## src/rtl/cal_burst_divider.sv

```systemverilog
// Programmable even-ratio calibration clock divider with whole-pulse enable gating
// and an optional burst mode that emits N pulses and then flags completion.
module cal_burst_divider #(
  parameter int DIV_W   = 6,
  parameter int BURST_W = 8
) (
  input  logic               cal_clkin,
  input  logic               cal_reset,
  input  logic               cal_load,
  input  logic [DIV_W-1:0]   cal_divcount,
  input  logic               cal_mode,
  input  logic [BURST_W-1:0] cal_burst,
  input  logic               cal_en,
  output logic               cal_out,
  output logic               cal_busy,
  output logic               cal_done
);

  typedef enum logic {S_IDLE, S_RUN} state_t;

  state_t               r_state;
  state_t               w_state_nxt;
  logic [DIV_W-1:0]     r_div;
  logic                 r_mode;
  logic [BURST_W-1:0]   r_burst;
  logic [DIV_W-1:0]     r_cnt;
  logic                 r_ph;
  logic [BURST_W-1:0]   r_pcnt;
  logic                 r_out;
  logic                 r_done;
  logic                 w_out_nxt;
  logic                 w_done_nxt;
  logic                 w_tick;
  logic                 w_rise;
  logic                 w_fall;
  logic                 w_end;
  logic                 w_load_empty;

  assign w_tick       = (r_state == S_RUN) && (r_cnt == r_div);
  assign w_rise       = w_tick && !r_ph;
  assign w_fall       = w_tick && r_ph;
  assign w_end        = w_fall && r_mode && (r_pcnt == r_burst);
  // A burst of zero pulses completes on the spot without ever running.
  assign w_load_empty = cal_load && cal_mode && (cal_burst == '0);

  always_ff @(posedge cal_clkin) begin
    if (!cal_reset) begin
      r_state <= S_IDLE;
    end else begin
      r_state <= w_state_nxt;
    end
  end

  always_comb begin
    w_state_nxt = r_state;
    if (cal_load) begin
      w_state_nxt = w_load_empty ? S_IDLE : S_RUN;
    end else if (w_end) begin
      w_state_nxt = S_IDLE;
    end
  end

  // Load takes priority over burst termination, so a coincident load suppresses done.
  always_comb begin
    w_out_nxt  = r_out;
    w_done_nxt = 1'b0;
    if (cal_load) begin
      w_out_nxt  = 1'b0;
      w_done_nxt = w_load_empty;
    end else if (r_state != S_RUN) begin
      w_out_nxt  = 1'b0;
    end else if (w_rise) begin
      w_out_nxt  = cal_en;
    end else if (w_fall) begin
      w_out_nxt  = 1'b0;
      w_done_nxt = w_end;
    end
  end

  always_ff @(posedge cal_clkin) begin
    if (!cal_reset) begin
      r_div   <= '0;
      r_mode  <= 1'b0;
      r_burst <= '0;
      r_cnt   <= '0;
      r_ph    <= 1'b0;
      r_pcnt  <= '0;
      r_out   <= 1'b0;
      r_done  <= 1'b0;
    end else begin
      r_out  <= w_out_nxt;
      r_done <= w_done_nxt;
      if (cal_load) begin
        r_div   <= cal_divcount;
        r_mode  <= cal_mode;
        r_burst <= cal_burst;
        r_cnt   <= '0;
        r_ph    <= 1'b0;
        r_pcnt  <= '0;
      end else if (r_state == S_RUN) begin
        if (w_end) begin
          r_cnt <= '0;
          r_ph  <= 1'b0;
        end else if (w_tick) begin
          r_cnt <= '0;
          r_ph  <= ~r_ph;
        end else begin
          r_cnt <= r_cnt + DIV_W'(1);
        end
        // Only pulses actually emitted count toward the burst length.
        if (w_rise && cal_en) begin
          r_pcnt <= r_pcnt + BURST_W'(1);
        end
      end
    end
  end

  assign cal_out  = r_out;
  assign cal_busy = (r_state == S_RUN);
  assign cal_done = r_done;

endmodule

```

## config.mk

```make
export PLATFORM = ihp-sg13g2
export DESIGN_NAME = cal_burst_divider
export DESIGN_NICKNAME = d
export VERILOG_FILES = /design/src/rtl/cal_burst_divider.sv
export SDC_FILE = /design/constraint.sdc
export NUM_CORES = 1
export LEC_CHECK = 0
export ABC_AREA = 1
export ABC_CLOCK_PERIOD_IN_PS = 900
export BUFFER_PORTS_ARGS = -buffer_cell sg13g2_buf_2
export CAP_MARGIN = 20
export CORE_MARGIN = 25
export CORE_UTILIZATION = 30
export DETAILED_ROUTE_END_ITERATION = 10
export PLACE_DENSITY = 0.58
export RECOVER_POWER = 25
export SETUP_SLACK_MARGIN = 0.4
export SLEW_MARGIN = 20
export SYNTH_ARGS = -nofsm -noshare
export SYNTH_HDL_FRONTEND = slang
export SYNTH_SLANG_ARGS = --single-unit
export TNS_END_PERCENT = 5
```

## constraint.sdc

```tcl
create_clock -name cal_clkin -period 0.9 [get_ports cal_clkin]
set_input_delay 0.045 -clock cal_clkin [delete_from_list [all_inputs] [get_ports cal_clkin]]
set_output_delay 0.045 -clock cal_clkin [all_outputs]
set_load 0.02 [all_outputs]
```

## ihp-sg13g2_excerpts/config.mk

```make
# Excerpt of ihp-sg13g2/config.mk
# A value set with ?= is a default, which the design's own settings replace.
export DONT_USE_CELLS += \
sg13g2_lgcp_1 \
sg13g2_sighold \
sg13g2_slgcp_1 \
sg13g2_dfrbp_2
export IO_PLACER_V ?= Metal2
export IO_PLACER_H ?= Metal3
export CORE_MARGIN ?= 17.5
export PLACE_DENSITY ?= 0.65
export MIN_ROUTING_LAYER    ?= Metal2
export MAX_ROUTING_LAYER    ?= Metal5
```

## ihp-sg13g2_excerpts/tech.lef

```lef
# Excerpt of ihp-sg13g2/lef/sg13g2_tech.lef
LAYER Metal1
  TYPE ROUTING ;
  DIRECTION HORIZONTAL ;
  PITCH 0.42 ;
  WIDTH 0.16 ;
END Metal1
LAYER Metal2
  TYPE ROUTING ;
  DIRECTION VERTICAL ;
  PITCH 0.48 ;
  WIDTH 0.20 ;
END Metal2
LAYER Metal3
  TYPE ROUTING ;
  DIRECTION HORIZONTAL ;
  PITCH 0.42 ;
  WIDTH 0.20 ;
END Metal3
LAYER Metal4
  TYPE ROUTING ;
  DIRECTION VERTICAL ;
  PITCH 0.48 ;
  WIDTH 0.20 ;
END Metal4
LAYER Metal5
  TYPE ROUTING ;
  DIRECTION HORIZONTAL ;
  PITCH 0.42 ;
  WIDTH 0.20 ;
END Metal5
# Excerpt of ihp-sg13g2/lef/sg13g2_stdcell.lef
SITE CoreSite
  CLASS CORE ;
  SIZE 0.48 BY 3.78 ;
END CoreSite
```

## ihp-sg13g2_excerpts/setRC.tcl

```tcl
# Excerpt of ihp-sg13g2/setRC.tcl
# Resistance in kohm and capacitance in pF, per um of wire. Final timing uses extracted values instead.
set_layer_rc -layer Metal2 -resistance 2.53519E-03 -capacitance 1.69121E-04
set_layer_rc -layer Metal3 -resistance 1.54329E-03 -capacitance 1.82832E-04
set_layer_rc -layer Metal4 -resistance 6.31424E-04 -capacitance 1.66454E-04
set_layer_rc -layer Metal5 -resistance 6.84051E-04 -capacitance 8.57431E-05
set_wire_rc -signal -resistance 2.07259E-03 -capacitance 1.73072E-04
set_wire_rc -clock -resistance 2.48603E-03 -capacitance 1.44812E-04
```

## ihp-sg13g2_excerpts/cells.lib

```liberty
/* Excerpt of the cell library that the flow read, with its values unchanged. It holds, for a
   selection of cell families, the type with the most total area after synthesis (run 1). Some cells
   of the worst setup path after layout (run 1) are included. Some of that path's arcs have their
   delay table, with only the index points near the path's slews and loads. Other cells, attributes
   and tables are omitted. */
/* ihp-sg13g2/lib/sg13g2_stdcell_typ_1p20V_25C.lib */
library (sg13g2_stdcell_typ_1p20V_25C) {
  delay_model : table_lookup;
  capacitive_load_unit (1,pf);
  leakage_power_unit : "1pW";
  time_unit : "1ns";
  voltage_unit : "1V";
  nom_temperature : 25;
  nom_voltage : 1.2;
  operating_conditions (sg13g2_stdcell_typ_1p20V_25C) {
    process : 1;
    temperature : 25;
    voltage : 1.2;
  }
  lu_table_template (TIMING_DELAY_7x7ds1) {
    variable_1 : input_net_transition;
    variable_2 : total_output_net_capacitance;
  }
  cell (sg13g2_a21oi_1) {
    area : 9.072;
    cell_leakage_power : 114.477;
    pin (Y) {
      direction : "output";
      function : "!((A1*A2)+B1)";
      timing () {
        related_pin : "A1";
        timing_sense : negative_unate;
        timing_type : combinational;
        cell_fall (TIMING_DELAY_7x7ds1) {
          index_1 ("0.0186, 0.0966");
          index_2 ("0.001, 0.0234, 0.039");
          values ( \
            "0.0394872, 0.134277, 0.198303", \
            "0.0686326, 0.176287, 0.240891" \
          );
        }
      }
    }
    pin (A1) {
      direction : "input";
      capacitance : 0.00301392;
    }
    pin (A2) {
      direction : "input";
      capacitance : 0.00304949;
    }
    pin (B1) {
      direction : "input";
      capacitance : 0.00287829;
    }
  }
  cell (sg13g2_buf_8) {
    area : 23.5872;
    pin (X) {
      direction : "output";
      function : "A";
      timing () {
        related_pin : "A";
        timing_sense : positive_unate;
        timing_type : combinational;
        cell_fall (TIMING_DELAY_7x7ds1) {
          index_1 ("0.0186, 0.0966, 0.174");
          index_2 ("0.001, 0.1872");
          values ( \
            "0.0630408, 0.128584", \
            "0.100198, 0.166951", \
            "0.124937, 0.193854" \
          );
        }
      }
    }
    pin (A) {
      direction : "input";
      capacitance : 0.00856578;
    }
  }
  cell (sg13g2_dfrbpq_1) {
    area : 48.9888;
    cell_leakage_power : 510.516;
    pin (Q) {
      direction : "output";
      function : "IQ";
    }
    pin (CLK) {
      direction : "input";
      capacitance : 0.00276968;
    }
    pin (D) {
      direction : "input";
      capacitance : 0.00141962;
    }
    pin (RESET_B) {
      direction : "input";
      capacitance : 0.00508666;
    }
    ff (IQ,IQN) {
      clear : "RESET_B'";
      clocked_on : "CLK";
      next_state : "D";
    }
  }
  cell (sg13g2_dfrbpq_2) {
    area : 50.8032;
    pin (Q) {
      direction : "output";
      function : "IQ";
      timing () {
        related_pin : "CLK";
        timing_sense : non_unate;
        timing_type : rising_edge;
        cell_rise (TIMING_DELAY_7x7ds1) {
          index_1 ("0.0186, 0.0966");
          index_2 ("0.001, 0.0468");
          values ( \
            "0.167479, 0.239245", \
            "0.205028, 0.276785" \
          );
        }
      }
    }
    pin (CLK) {
      direction : "input";
      capacitance : 0.00277906;
    }
    pin (D) {
      direction : "input";
      capacitance : 0.00142328;
    }
    pin (RESET_B) {
      direction : "input";
      capacitance : 0.00513072;
    }
    ff (IQ,IQN) {
      clear : "RESET_B'";
      clocked_on : "CLK";
      next_state : "D";
    }
  }
  cell (sg13g2_nand2_1) {
    area : 7.2576;
    cell_leakage_power : 81.2456;
    pin (Y) {
      direction : "output";
      function : "!(A*B)";
      timing () {
        related_pin : "A";
        timing_sense : negative_unate;
        timing_type : combinational;
        cell_rise (TIMING_DELAY_7x7ds1) {
          index_1 ("0.0186, 0.0966");
          index_2 ("0.001, 0.0234");
          values ( \
            "0.022718, 0.0868603", \
            "0.0437056, 0.129513" \
          );
        }
      }
    }
    pin (A) {
      direction : "input";
      capacitance : 0.00288593;
    }
    pin (B) {
      direction : "input";
      capacitance : 0.00297812;
    }
  }
  cell (sg13g2_nor2_2) {
    area : 10.8864;
    pin (Y) {
      direction : "output";
      function : "!(A+B)";
      timing () {
        related_pin : "A";
        timing_sense : negative_unate;
        timing_type : combinational;
        cell_rise (TIMING_DELAY_7x7ds1) {
          index_1 ("0.0186, 0.0966");
          index_2 ("0.001, 0.0234, 0.039");
          values ( \
            "0.0393946, 0.106203, 0.15156", \
            "0.0627281, 0.136898, 0.183051" \
          );
        }
      }
    }
    pin (A) {
      direction : "input";
      capacitance : 0.00580332;
    }
    pin (B) {
      direction : "input";
      capacitance : 0.00560432;
    }
  }
}
```

=== Word level (Yosys, flattened, before mapping) ===
Index checks and enable logic that the tools add are counted.

* Add/sub/neg operators: 2
* Equal/unequal tests: 2
* Mux-type cells: 13
* Bitwise operators: 3
* Reduce and logical (&&, ||, !) cells: 17

{| class="wikitable"
|+ Operators with widths
! cell !! number
|-
| $mux 6 || 2
|-
| $mux 1 || 11
|-
| $add 8x1->8 const B || 1
|-
| $eq 8x8->1 || 1
|-
| $logic_and 1x1->1 || 8
|-
| $logic_not 8->1 || 1
|-
| $add 6x1->6 const B || 1
|-
| $eq 6x6->1 || 1
|-
| $reduce_bool 2->1 || 3
|-
| $reduce_and 2->1 || 2
|-
| $not 1->1 || 3
|-
| $reduce_or 3->1 || 1
|-
| $reduce_or 2->1 || 1
|-
| $logic_not 1->1 || 1
|}

* Bits in registers: 33
* Bits of input ports: 19
* Logic and storage cells: 46

=== Logic depth before layout (Yosys ltp) ===
Gate-level depths: netlist (run 1).

* Depth after elaboration: 9
* Depth in mapped cells: 9
* Depth with buffers taken out: 9

=== Worst setup path after synthesis (run 1) ===
OpenSTA, ideal clock, no wires.

* Path kind: flip-flop to flip-flop
* Start point: register r_state (netlist: cal_busy)
* End point: register r_pcnt[0]
* Data arrival time: 0.818 ns
* Path slack: -0.045 ns
* Cell stages (with the launch flop): 8
* Path buffers: 0
* Period minus slack after synthesis: 0.945 ns
* Cells stage by stage: dfrbpq_1 nor2b_1 nand2_2 nor2_2 nand2_2 nor2b_2 nand2b_1 a21oi_1

* Cells in the longest elaborated chain, start to end: 4

{| class="wikitable"
|+ RTL lines
! what !! line !! text
|-
| from (decl) || 21 || <nowiki>state_t r_state;</nowiki>
|-
| from (signal assigned) || 50 || <nowiki>r_state <= w_state_nxt;</nowiki>
|-
| $logic_and 1x1->1 || 39 || <nowiki>assign w_tick = (r_state == S_RUN) && (r_cnt == r_div);</nowiki>
|-
| $logic_and 1x1->1 || 40 || <nowiki>assign w_rise = w_tick && !r_ph;</nowiki>
|-
| $logic_and 1x1->1 || 111 || <nowiki>if (w_rise && cal_en) begin</nowiki>
|-
| $reduce_and 2->1 (no source line) * || -- ||
|-
| to (signal assigned) || 112 || <nowiki>r_pcnt <= r_pcnt + BURST_W'(1);</nowiki>
|-
| to (decl) || 28 || <nowiki>logic [BURST_W-1:0] r_pcnt;</nowiki>
|}

Every way passes the cells marked *; elsewhere a longest branch is shown, timed or not.
A chain may end at the register's enable or synchronous reset.

=== Final worst setup path (run 1) ===
* Start point: register r_cnt[2]
* End point: register r_pcnt[1]

* Cells in the longest elaborated chain, start to end: 5

{| class="wikitable"
|+ RTL lines
! what !! line !! text
|-
| from (decl) || 26 || <nowiki>logic [DIV_W-1:0] r_cnt;</nowiki>
|-
| from (signal assigned) || 108 || <nowiki>r_cnt <= r_cnt + DIV_W'(1);</nowiki>
|-
| $eq 6x6->1 || 39 ||
|-
| $logic_and 1x1->1 || 39 ||
|-
| $logic_and 1x1->1 || 40 ||
|-
| $logic_and 1x1->1 || 111 ||
|-
| $reduce_and 2->1 (no source line) || -- ||
|}

No other way between the ends.

=== Cells and area after synthesis (run 1), for the excerpt's cell types ===
{| class="wikitable"
|+ Cells by type
! cell !! number !! area of all instances (um^2)
|-
| dfrbpq_1 || 33 || 1616.6
|-
| nand2_1 || 45 || 326.6
|-
| a21oi_1 || 25 || 226.8
|-
| nor2_2 || 2 || 21.8
|-
| types not in the excerpt (18) || 114 || 1014.2
|-
| total || 219 || 3206.0
|}

=== Worst setup path after layout (run 1), arc by arc ===
With extracted wires. A load is pins plus wire; the timer also models wire resistance, so a delay can differ from the table's value at that load.

* Path kind: flip-flop to flip-flop
* Clock arrival at the launching flip-flop: 0.2258 ns

{| class="wikitable"
|+ Arc by arc
! cell !! timing arc !! transitions !! input wire delay (ns) !! input transition (ns) !! load (pF) !! cell delay (ns)
|-
| dfrbpq_2 || CLK -> Q || rise -> rise || 0.0000 || 0.0421 || 0.0105 || 0.1936
|-
| xnor2_1 || A -> Y || rise -> rise || 0.0001 || 0.0356 || 0.0141 || 0.1381
|-
| nand3_1 || C -> Y || rise -> fall || 0.0002 || 0.1417 || 0.0071 || 0.1324
|-
| nor2_2 || A -> Y || fall -> rise || 0.0001 || 0.0887 || 0.0170 || 0.1128
|-
| nand2_2 || A -> Y || rise -> fall || 0.0003 || 0.0895 || 0.0123 || 0.0762
|-
| buf_8 || A -> X || fall -> fall || 0.0001 || 0.0579 || 0.0452 || 0.0972
|-
| nand2_1 || A -> Y || fall -> rise || 0.0008 || 0.0324 || 0.0042 || 0.0360
|-
| a21oi_1 || A1 -> Y || rise -> fall || 0.0000 || 0.0351 || 0.0025 || 0.0523
|}

* Data arrival time: 1.0660 ns
* Data required time: 1.0061 ns
* Path slack: -0.0599 ns

==> flow_summary.ini, run 1 <==
[worst_setup_path]
cp.required_ns = 1.01
reg2reg_depth = 7
cp_max_fo = 8
crit_chain = xnor2_1 -> nand3_1 -> nor2_2 -> nand2_2 -> buf_8 -> nand2_1 -> a21oi_1
crit_buf_inv = 1
crit_family = simple AND/OR/NAND/NOR gates
startpoint_type = flop
r2r_start = r_cnt[2]
r2r_slack_ns = -0.06
arrival_ns = 1.07
cp_slowest_cell = dfrbpq_2
crit_type = flop to flop
rr_endpoint = r_pcnt[1]
critPathMaxStageDelay_ns = 0.19
end_kind = flop

[clock_network]
clockBufferDepth = 2
cts_root_buffer = buf_4
numCtsBuffers = 9
cts_tree = done
clkSlewWorstSetupHoldPaths_ns = 0.04
cts.sinks = 33
cts_hold_buffers = 10
clk_latency_ns = 0.23
h-tree-depth = 3

[route]
routedWlPerCell_um = 18.5
drc_errors = 0
vias = 1612
drt_pre_antenna_iters = 4
viasPerCell = 4.74
postRouteAntennaNets = 0
routed_wl_um = 6300
drt-initial-drc-count = 58

[sta]
drv_slew = 0
finalClockSkew_ns = 0.00464
fin_ws_ns = -0.0599
grt_setup_unrepaired = true
hold_viol_final = 0
worstMarginPinSlew_ns = 0.198
drv_fanout = 0
fmax_mhz = 1040
setup_viol_count_final = 13
post-route-period-util = 1.07
period_minus_slack_ns = 0.960
maxSlewHeadroom = 0.921
worst_hold_slack_ns = 0.0152

[die]
die_x_um = 153
initial_core_util = 0.318
core_um2 = 10100
rows = 26
io_pins = 22
tapCellCount = 0
die-area_um2 = 23500
die_y_um = 153

[power]
finalPower_w = 0.00310
vdd_drop_max_uv = 11600
leakage_nw = 369
cellPowerDensity_nw_per_um2 = 689

[finish]
diodes = 0
layout-drive-gt1-share = 0.241
areaGrowthSynthToFinish_pct = 40.5
final_util = 0.446
nNetsFinal = 354
fillCellCount = 637
fin_area_um2 = 4510

[synth]
synth.area.top_cells = dfrbpq_1 (50%), nand2_1 (10%), a21oi_1 (7.1%), o21ai_1 (5.4%), inv_1 (4.4%)
synth_common_cells = nand2_1 (45), dfrbpq_1 (33), inv_1 (26)
synth-main-ff-cell = dfrbpq_1
syn_area_um2 = 3210
yosysTopAreaCell = dfrbpq_1
yosysUniqueCellTypes = 22
syn_inst = 219
yosys_register_bits = 33
ys.warnings.count = 1
yosys.area.top_type_share = 0.504
syn_area_per_cell_um2 = 14.6
yosysMostFrequentCell = nand2_1
ys_seq_area_frac = 0.504

[grt]
grt_overflow_total = 0
track_usage = 0.0393
antenna_found_initial = 0
grt_pass1_wl_um = 10200
grt_pass1_vias = 1676
grt_max_degree = 9

[place]
portBuffers = 21
hpwl_um = 4720
dpl_cell_area_um2 = 3950
gp_congestion = 0.468

[worst_hold_path]
hold_end = cal_done
min_path_type = primary input to flop
hold_depth = 3
hp-start = cal_reset

[run]
maxCapViolCount = 0

[outcome]
violations = setup timing
status = complete, but fails checks
## registers in the layout (all words and copies together) (netlist names)
register	flops
r_burst	8
r_pcnt	8
r_cnt	6
r_div	6
cal_busy	1
cal_done	1
cal_out	1
r_mode	1
r_ph	1
## cell usage in the layout, fill, tap and decap left out, drive strengths merged
cell type	count
xor2	6
dlygate4sd3	10
buf	77
nand2	49
xnor2	9
nor2	19
inv	34
a21oi	25
nand3	8
nor3	6
nand4	1
nor4	2
nand2b	3
o21ai	19
dfrbpq	33
tiehi	33
nor2b	6
## how the worst max path moves through the flow
| stage | slack, ns | from | cells past startpoint | to |
|---|---|---|---|---|
| after floorplan | 0.02 | cal_busy | 7 | r_pcnt[0] |
| after global placement | -0.07 | r_div[3] | 7 | r_pcnt[0] |
| after detailed placement | -0.08 | r_div[3] | 7 | r_pcnt[0] |
| after CTS | -0.09 | r_div[2] | 7 | r_pcnt[0] |
| after global routing | -0.15 | r_cnt[2] | 7 | r_pcnt[1] |
| final | -0.06 | r_cnt[2] | 7 | r_pcnt[1] |
## cells by family (layout without fill, tap and decap cells)
group	count (synthesis)	count (layout)	share of synthesized area
flip-flops	33	33	0.504
other	1	33	0.00226
AND/OR/NAND/NOR	94	94	0.242
buffers and inverters	32	121	0.0594
AO/OA/AOI/OAI	44	44	0.125
XOR/XNOR	15	15	0.0679
## per-layer routing
layer   track usage  vias to the layer above  wire length, um
Metal5            0                        -                0
Metal1            -                      930                -
Metal3       0.0617                       15             2660
Metal2       0.0995                      667             3570
Metal4            0                        0               65
## worst reg2reg max path, stage by stage (launching register included)
cell	delay [ns]
dfrbpq_2	0.19
xnor2_1	0.14
nand3_1	0.13
nor2_2	0.11
nand2_2	0.08
buf_8	0.10
nand2_1	0.04
a21oi_1	0.05
## per-stage QoR
step	TNS (ns)	cells	worst slack (ns)
final	-0.490	340	-0.0599
after floorplan	0	251	0.0219
after global placement	-0.529	311	-0.0662
after detailed placement	-0.646	311	-0.0847
after CTS	-0.786	338	-0.0890
after global routing	-1.94	340	-0.148
## timing repair
item	CTS	global route
hold endpoints to repair	10	1
resized for setup	14	27
pin swaps	10	13
setup buffers	1	2
gates cloned	0	0
setup endpoints to repair	34	35
## report_power, final
group	internal, W	switching (W)
clock network	0.000389	0.000372
registers	0.00204	0.0000229
logic	0.000138	0.000137
## final cells by class
cell class | count | area, um^2 | area share
inverter | 27 | 154 | 0.0342
clock buffer | 9 | 131 | 0.0290
clock inverter | 7 | 38.1 | 0.00846
multi-input combinational | 153 | 1460 | 0.323
sequential | 33 | 1640 | 0.364
tie | 33 | 240 | 0.0532
timing repair buffer | 78 | 847 | 0.188
(Power assumes the default switching activity.)
==> run 2: changes to the inputs <==
--- a/config.mk
+++ b/config.mk
@@ -9,7 +9,7 @@
 export ABC_CLOCK_PERIOD_IN_PS = 900
 export BUFFER_PORTS_ARGS = -buffer_cell sg13g2_buf_2
 export CAP_MARGIN = 20
-export CORE_MARGIN = 25
+export CORE_MARGIN = 35
 export CORE_UTILIZATION = 30
 export DETAILED_ROUTE_END_ITERATION = 10
 export PLACE_DENSITY = 0.58
==> flow_summary.ini, run 2 (synthesis gave the netlist of run 1 again) <==
[grt]
grt_overflow_total = 0
antenna_found_initial = 0
grt_max_degree = 9
track_usage = 0.0290
grt_pass1_wl_um = 9910
grt_pass1_vias = 1704

[power]
seq_power_share = 0.668
power_switching_w = 0.000534
power_frac_clock = 0.248
cellPowerDensity_nw_per_um2 = 696
finalPower_w = 0.00309
vdd_drop_max_uv = 4760
internal_power_w = 0.00256
combinationalPowerShare = 0.084
leakage_nw = 371
swShare = 0.173

[run]
maxCapViolCount = 0

[finish]
final_util = 0.438
final_common_cell = nand2_1
diodes = 0
layout-drive-gt1-share = 0.240
reg_top3 = r_burst: 8 flops, r_pcnt: 8 flops
nNetsFinal = 351
final_cell_mix = nand2_1 (37), buf_1 (34), tiehi (33)
areaGrowthSynthToFinish_pct = 38.7
stdcell_count = 337

[route]
vias = 1615
drt_pre_antenna_iters = 4
viasPerCell = 4.79
routed_wl_um = 6290
postRouteAntennaNets = 0
routedWlPerCell_um = 18.7
drc_errors = 0
drt-initial-drc-count = 51

[outcome]
violations = setup timing
status = complete, but fails checks

[sta]
drv_fanout = 0
setup_viol_count_final = 17
worstMarginPinSlew_ns = 0.187
hold_viol_final = 0
post-route-period-util = 1.08
worst_hold_slack_ns = 0.0229
grt_setup_unrepaired = true
finalClockSkew_ns = 0.00522
fin_ws_ns = -0.0679
maxSlewHeadroom = 0.925
drv_slew = 0
fmax_mhz = 1030
period_minus_slack_ns = 0.968

[worst_setup_path]
crit_buf_inv = 1
critPathMaxStageDelay_ns = 0.19
end_kind = flop
arrival_ns = 1.07
crit_family = simple AND/OR/NAND/NOR gates
crit_type = flop to flop
startpoint_type = flop
cp.required_ns = 1.00
crit_chain = xnor2_1 -> nand2_2 -> nor2_2 -> nand2_2 -> nor2b_2 -> buf_8 -> nand2_2 -> a21oi_2
crit_path_frequent_cell = nand2_2
cp_slowest_cell = dfrbpq_1
cp_max_fo = 8

[die]
die_x_um = 173
die_y_um = 173
rows = 26
die-area_um2 = 30100
io_pins = 22
initial_core_util = 0.316
core_um2 = 10100
tapCellCount = 0

[clock_network]
cts_tree = done
clkSlewWorstSetupHoldPaths_ns = 0.04
numCtsBuffers = 9
clockBufferDepth = 2
cts_root_buffer = buf_4
cts.sinks = 33
clk_latency_ns = 0.23
h-tree-depth = 3

[place]
dpl.cell_count = 309
gp_congestion = 0.490
hpwl_um = 4850
portBuffers = 21

[worst_hold_path]
min_path_type = primary input to flop
run 2: repair_timing:
item,in CTS,in global routing
endpoints found under the hold margin,9,0
endpoints found under the setup margin,29,31
setup buffers,1,2
hold buffers,9,0
pin swaps,10,16
gates resized for setup,9,27
run 2: worst paths after layout:
path	cells past startpoint	slack, ns	end	startpoint
max	8	-0.07	r_pcnt[5]	r_div[2]
min reg2reg	2	0.32	r_burst[2]	r_burst[2]
min	3	0.02	r_mode	cal_mode
max reg2reg	8	-0.07	r_pcnt[5]	r_div[2]
run 2: routing by layer:
metal / routed length, um / track usage
Metal5: 0 / 0
Metal4: 27 / 0
Metal3: 2860 / 0.0499
Metal2: 3400 / 0.0680
run 2: area by class of cell:
cell class | count | area [um^2]
multi-input cells | 153 | 1470
clock inverters | 7 | 38.1
clock buffers | 9 | 131
inverters | 27 | 154
tie cells | 33 | 240
fillers | 650 | 5700
flip-flops and latches | 33 | 1630
repair buffers | 75 | 777
run 2: power by group through the flow:
stage	sequential [W]	combinational (W)	clock (W)
floorplan	0.00208	0.000128	0
global placement	0.00208	0.000211	0
detailed placement	0.00208	0.000212	0
CTS	0.00206	0.000242	0.000803
global route	0.00207	0.000290	0.000878
finish	0.00207	0.000261	0.000768
run 2: through the flow:
stage	cell area [um^2]	setup slack (ns)	TNS (ns)
6_report	4450	-0.0679	-0.615
2_1_floorplan	3450	0.0219	0
3_3_place_gp	3930	-0.0566	-0.413
5_1_grt	4450	-0.129	-1.77
3_5_place_dp	3930	-0.0735	-0.585
4_1_cts	4300	-0.102	-0.949
run 2: worst register-to-register path, stage delays in order, from the launching register on:
cell and delay, ns:
dfrbpq_1 0.19, xnor2_1 0.14, nand2_2 0.07, nor2_2 0.08, nand2_2 0.07, nor2b_2 0.07
buf_8 0.10, nand2_2 0.05, a21oi_2 0.07
==> run 3: changes to the inputs <==
--- a/config.mk
+++ b/config.mk
@@ -7,11 +7,12 @@
 export LEC_CHECK = 0
 export ABC_AREA = 1
 export ABC_CLOCK_PERIOD_IN_PS = 900
-export BUFFER_PORTS_ARGS = -buffer_cell sg13g2_buf_2
+export BUFFER_PORTS_ARGS = -buffer_cell sg13g2_buf_4
 export CAP_MARGIN = 20
 export CORE_MARGIN = 35
 export CORE_UTILIZATION = 30
 export DETAILED_ROUTE_END_ITERATION = 10
+export MAX_ROUTING_LAYER = Metal4
 export PLACE_DENSITY = 0.58
 export RECOVER_POWER = 25
 export SETUP_SLACK_MARGIN = 0.4
==> flow_summary.ini, run 3 (synthesis gave the netlist of run 1 again) <==
[outcome]
status = complete, but fails checks
violations = hold timing, setup timing

[route]
routed_wl_um = 6160
drt_pre_antenna_iters = 4
viasPerCell = 4.75
postRouteAntennaNets = 0
vias = 1583
routedWlPerCell_um = 18.5
drt-initial-drc-count = 76
drc_errors = 0

[sta]
hold_viol_final = 2
drv_slew = 0
worst_hold_slack_ns = -0.00624
fmax_mhz = 1060
finalClockSkew_ns = 0.00233
worstMarginPinSlew_ns = 0.223
maxSlewHeadroom = 0.911
setup_viol_count_final = 8
fin_ws_ns = -0.0473
period_minus_slack_ns = 0.947
drv_fanout = 0
post-route-period-util = 1.05
grt_setup_unrepaired = true

[clock_network]
clockBufferDepth = 2
cts_tree = done
numCtsBuffers = 9
h-tree-depth = 3
cts_hold_buffers = 8
cts_root_buffer = buf_4
clkSlewWorstSetupHoldPaths_ns = 0.04
cts.sinks = 33
clk_latency_ns = 0.23

[die]
core_um2 = 10100
rows = 26
io_pins = 22
initial_core_util = 0.316
die_y_um = 173
die-area_um2 = 30100
tapCellCount = 0
die_x_um = 173

[grt]
grt_pass1_wl_um = 9990
track_usage = 0.0405
antenna_found_initial = 0
grt_max_degree = 9
grt_pass1_vias = 1759
grt_overflow_total = 0

[worst_hold_path]
hold_depth = 3
min_path_type = primary input to flop

[finish]
multi_input_area_um2 = 1480
stdcell_count = 333
regArea_um2 = 1650
layout-drive-gt1-share = 0.270
diodes = 0
final_cell_mix = tiehi (33), nand2_1 (32), buf_1 (32)
final_common_cell = tiehi
nNetsFinal = 347
reg_top3 = r_burst: 8 flops, r_pcnt: 8 flops
areaGrowthSynthToFinish_pct = 42.6
final_util = 0.451
fillCellCount = 642

[power]
leakage_nw = 368
swShare = 0.171
power_switching_w = 0.000534
internal_power_w = 0.00259
power_frac_clock = 0.244
vdd_drop_max_uv = 8260
cellPowerDensity_nw_per_um2 = 684
seq_power_share = 0.663
combinationalPowerShare = 0.093

[place]
dpl.cell_count = 305
portBuffers = 21
pre_cts_ws_ns = -0.0891
hpwl_um = 4840
gp_congestion = 0.604

[worst_setup_path]
arrival_ns = 1.05
cp.required_ns = 1.00
crit_type = flop to flop
end_kind = flop
cp_max_fo = 8
startpoint_type = flop
reg2reg_depth = 8

[run]
maxCapViolCount = 0
[run 3: changes by cell type in the layout (fill, tap and decap cells not counted), moves of 2 or more]
| cell | delta |
|---|---|
| dfrbpq_2 | +7 |
| nand2_1 | -5 |
| buf_1 | -2 |
| dfrbpq_1 | -7 |
| a21oi_2 | -3 |
| buf_4 | +20 |
| buf_2 | -22 |
| a21oi_1 | +3 |
| nand2_2 | +5 |
[run 3: final cells by class]
type / count / share of cell area
repair buffers: 71 / 0.193
clock inverters: 7 / 0.00834
multi-input cells: 153 / 0.323
inverters: 27 / 0.0349
tie cells: 33 / 0.0524
clock buffers: 9 / 0.0286
flip-flops and latches: 33 / 0.360
[run 3: final timing paths]
| path | start | endpoint | slack (ns) |
|---|---|---|---|
| setup / recovery | r_cnt[2] | r_pcnt[7] | -0.05 |
| hold / removal | cal_reset | r_burst[2] | -0.006 |
| setup reg to reg | r_cnt[2] | r_pcnt[7] | -0.05 |
| hold reg to reg | r_mode | r_mode | 0.31 |
[run 3: metal layers]
metal	share of wire	global-route usage	wire length, um	vias up
Metal2	0.55	0.0722	3410	654
Metal3	0.44	0.0475	2700	12
Metal1	-	-	-	917
Metal5	0	-	0	-
Metal4	0.0081	0	50	0
[run 3: power groups by stage]
stage / logic [W] / clock network (W) / registers (W)
3_3_place_gp: 0.000231 / 0 / 0.00208
4_1_cts: 0.000279 / 0.000789 / 0.00207
2_1_floorplan: 0.000128 / 0 / 0.00208
6_report: 0.000292 / 0.000763 / 0.00207
5_1_grt: 0.000325 / 0.000852 / 0.00207
3_5_place_dp: 0.000232 / 0 / 0.00208
[run 3: metrics by stage]
| stage | instance area, um^2 | TNS [ns] | power, W |
|---|---|---|---|
| 5_1_grt | 4570 | -1.21 | 0.00325 |
| 2_1_floorplan | 3450 | 0 | 0.00221 |
| 4_1_cts | 4490 | -0.255 | 0.00313 |
| 3_3_place_gp | 4020 | -0.523 | 0.00231 |
| 3_5_place_dp | 4020 | -0.670 | 0.00231 |
| 6_report | 4570 | -0.305 | 0.00312 |
[run 3: repair_timing]
action                     CTS  global route
gates cloned                 0             0
resized for setup           28            20
setup buffers                3             1
pin swaps                   20            11
hold endpoints to repair    11             2
setup endpoints to repair   26            30
[run 3: critical path: stages, from the launching register on]
cell and delay (ns):
dfrbpq_1 0.19, xnor2_1 0.14, nand2_2 0.08, nor2_2 0.06, nand2_2 0.07, nor2b_2 0.07, buf_8 0.09, nand2_1 0.05
a21oi_1 0.07
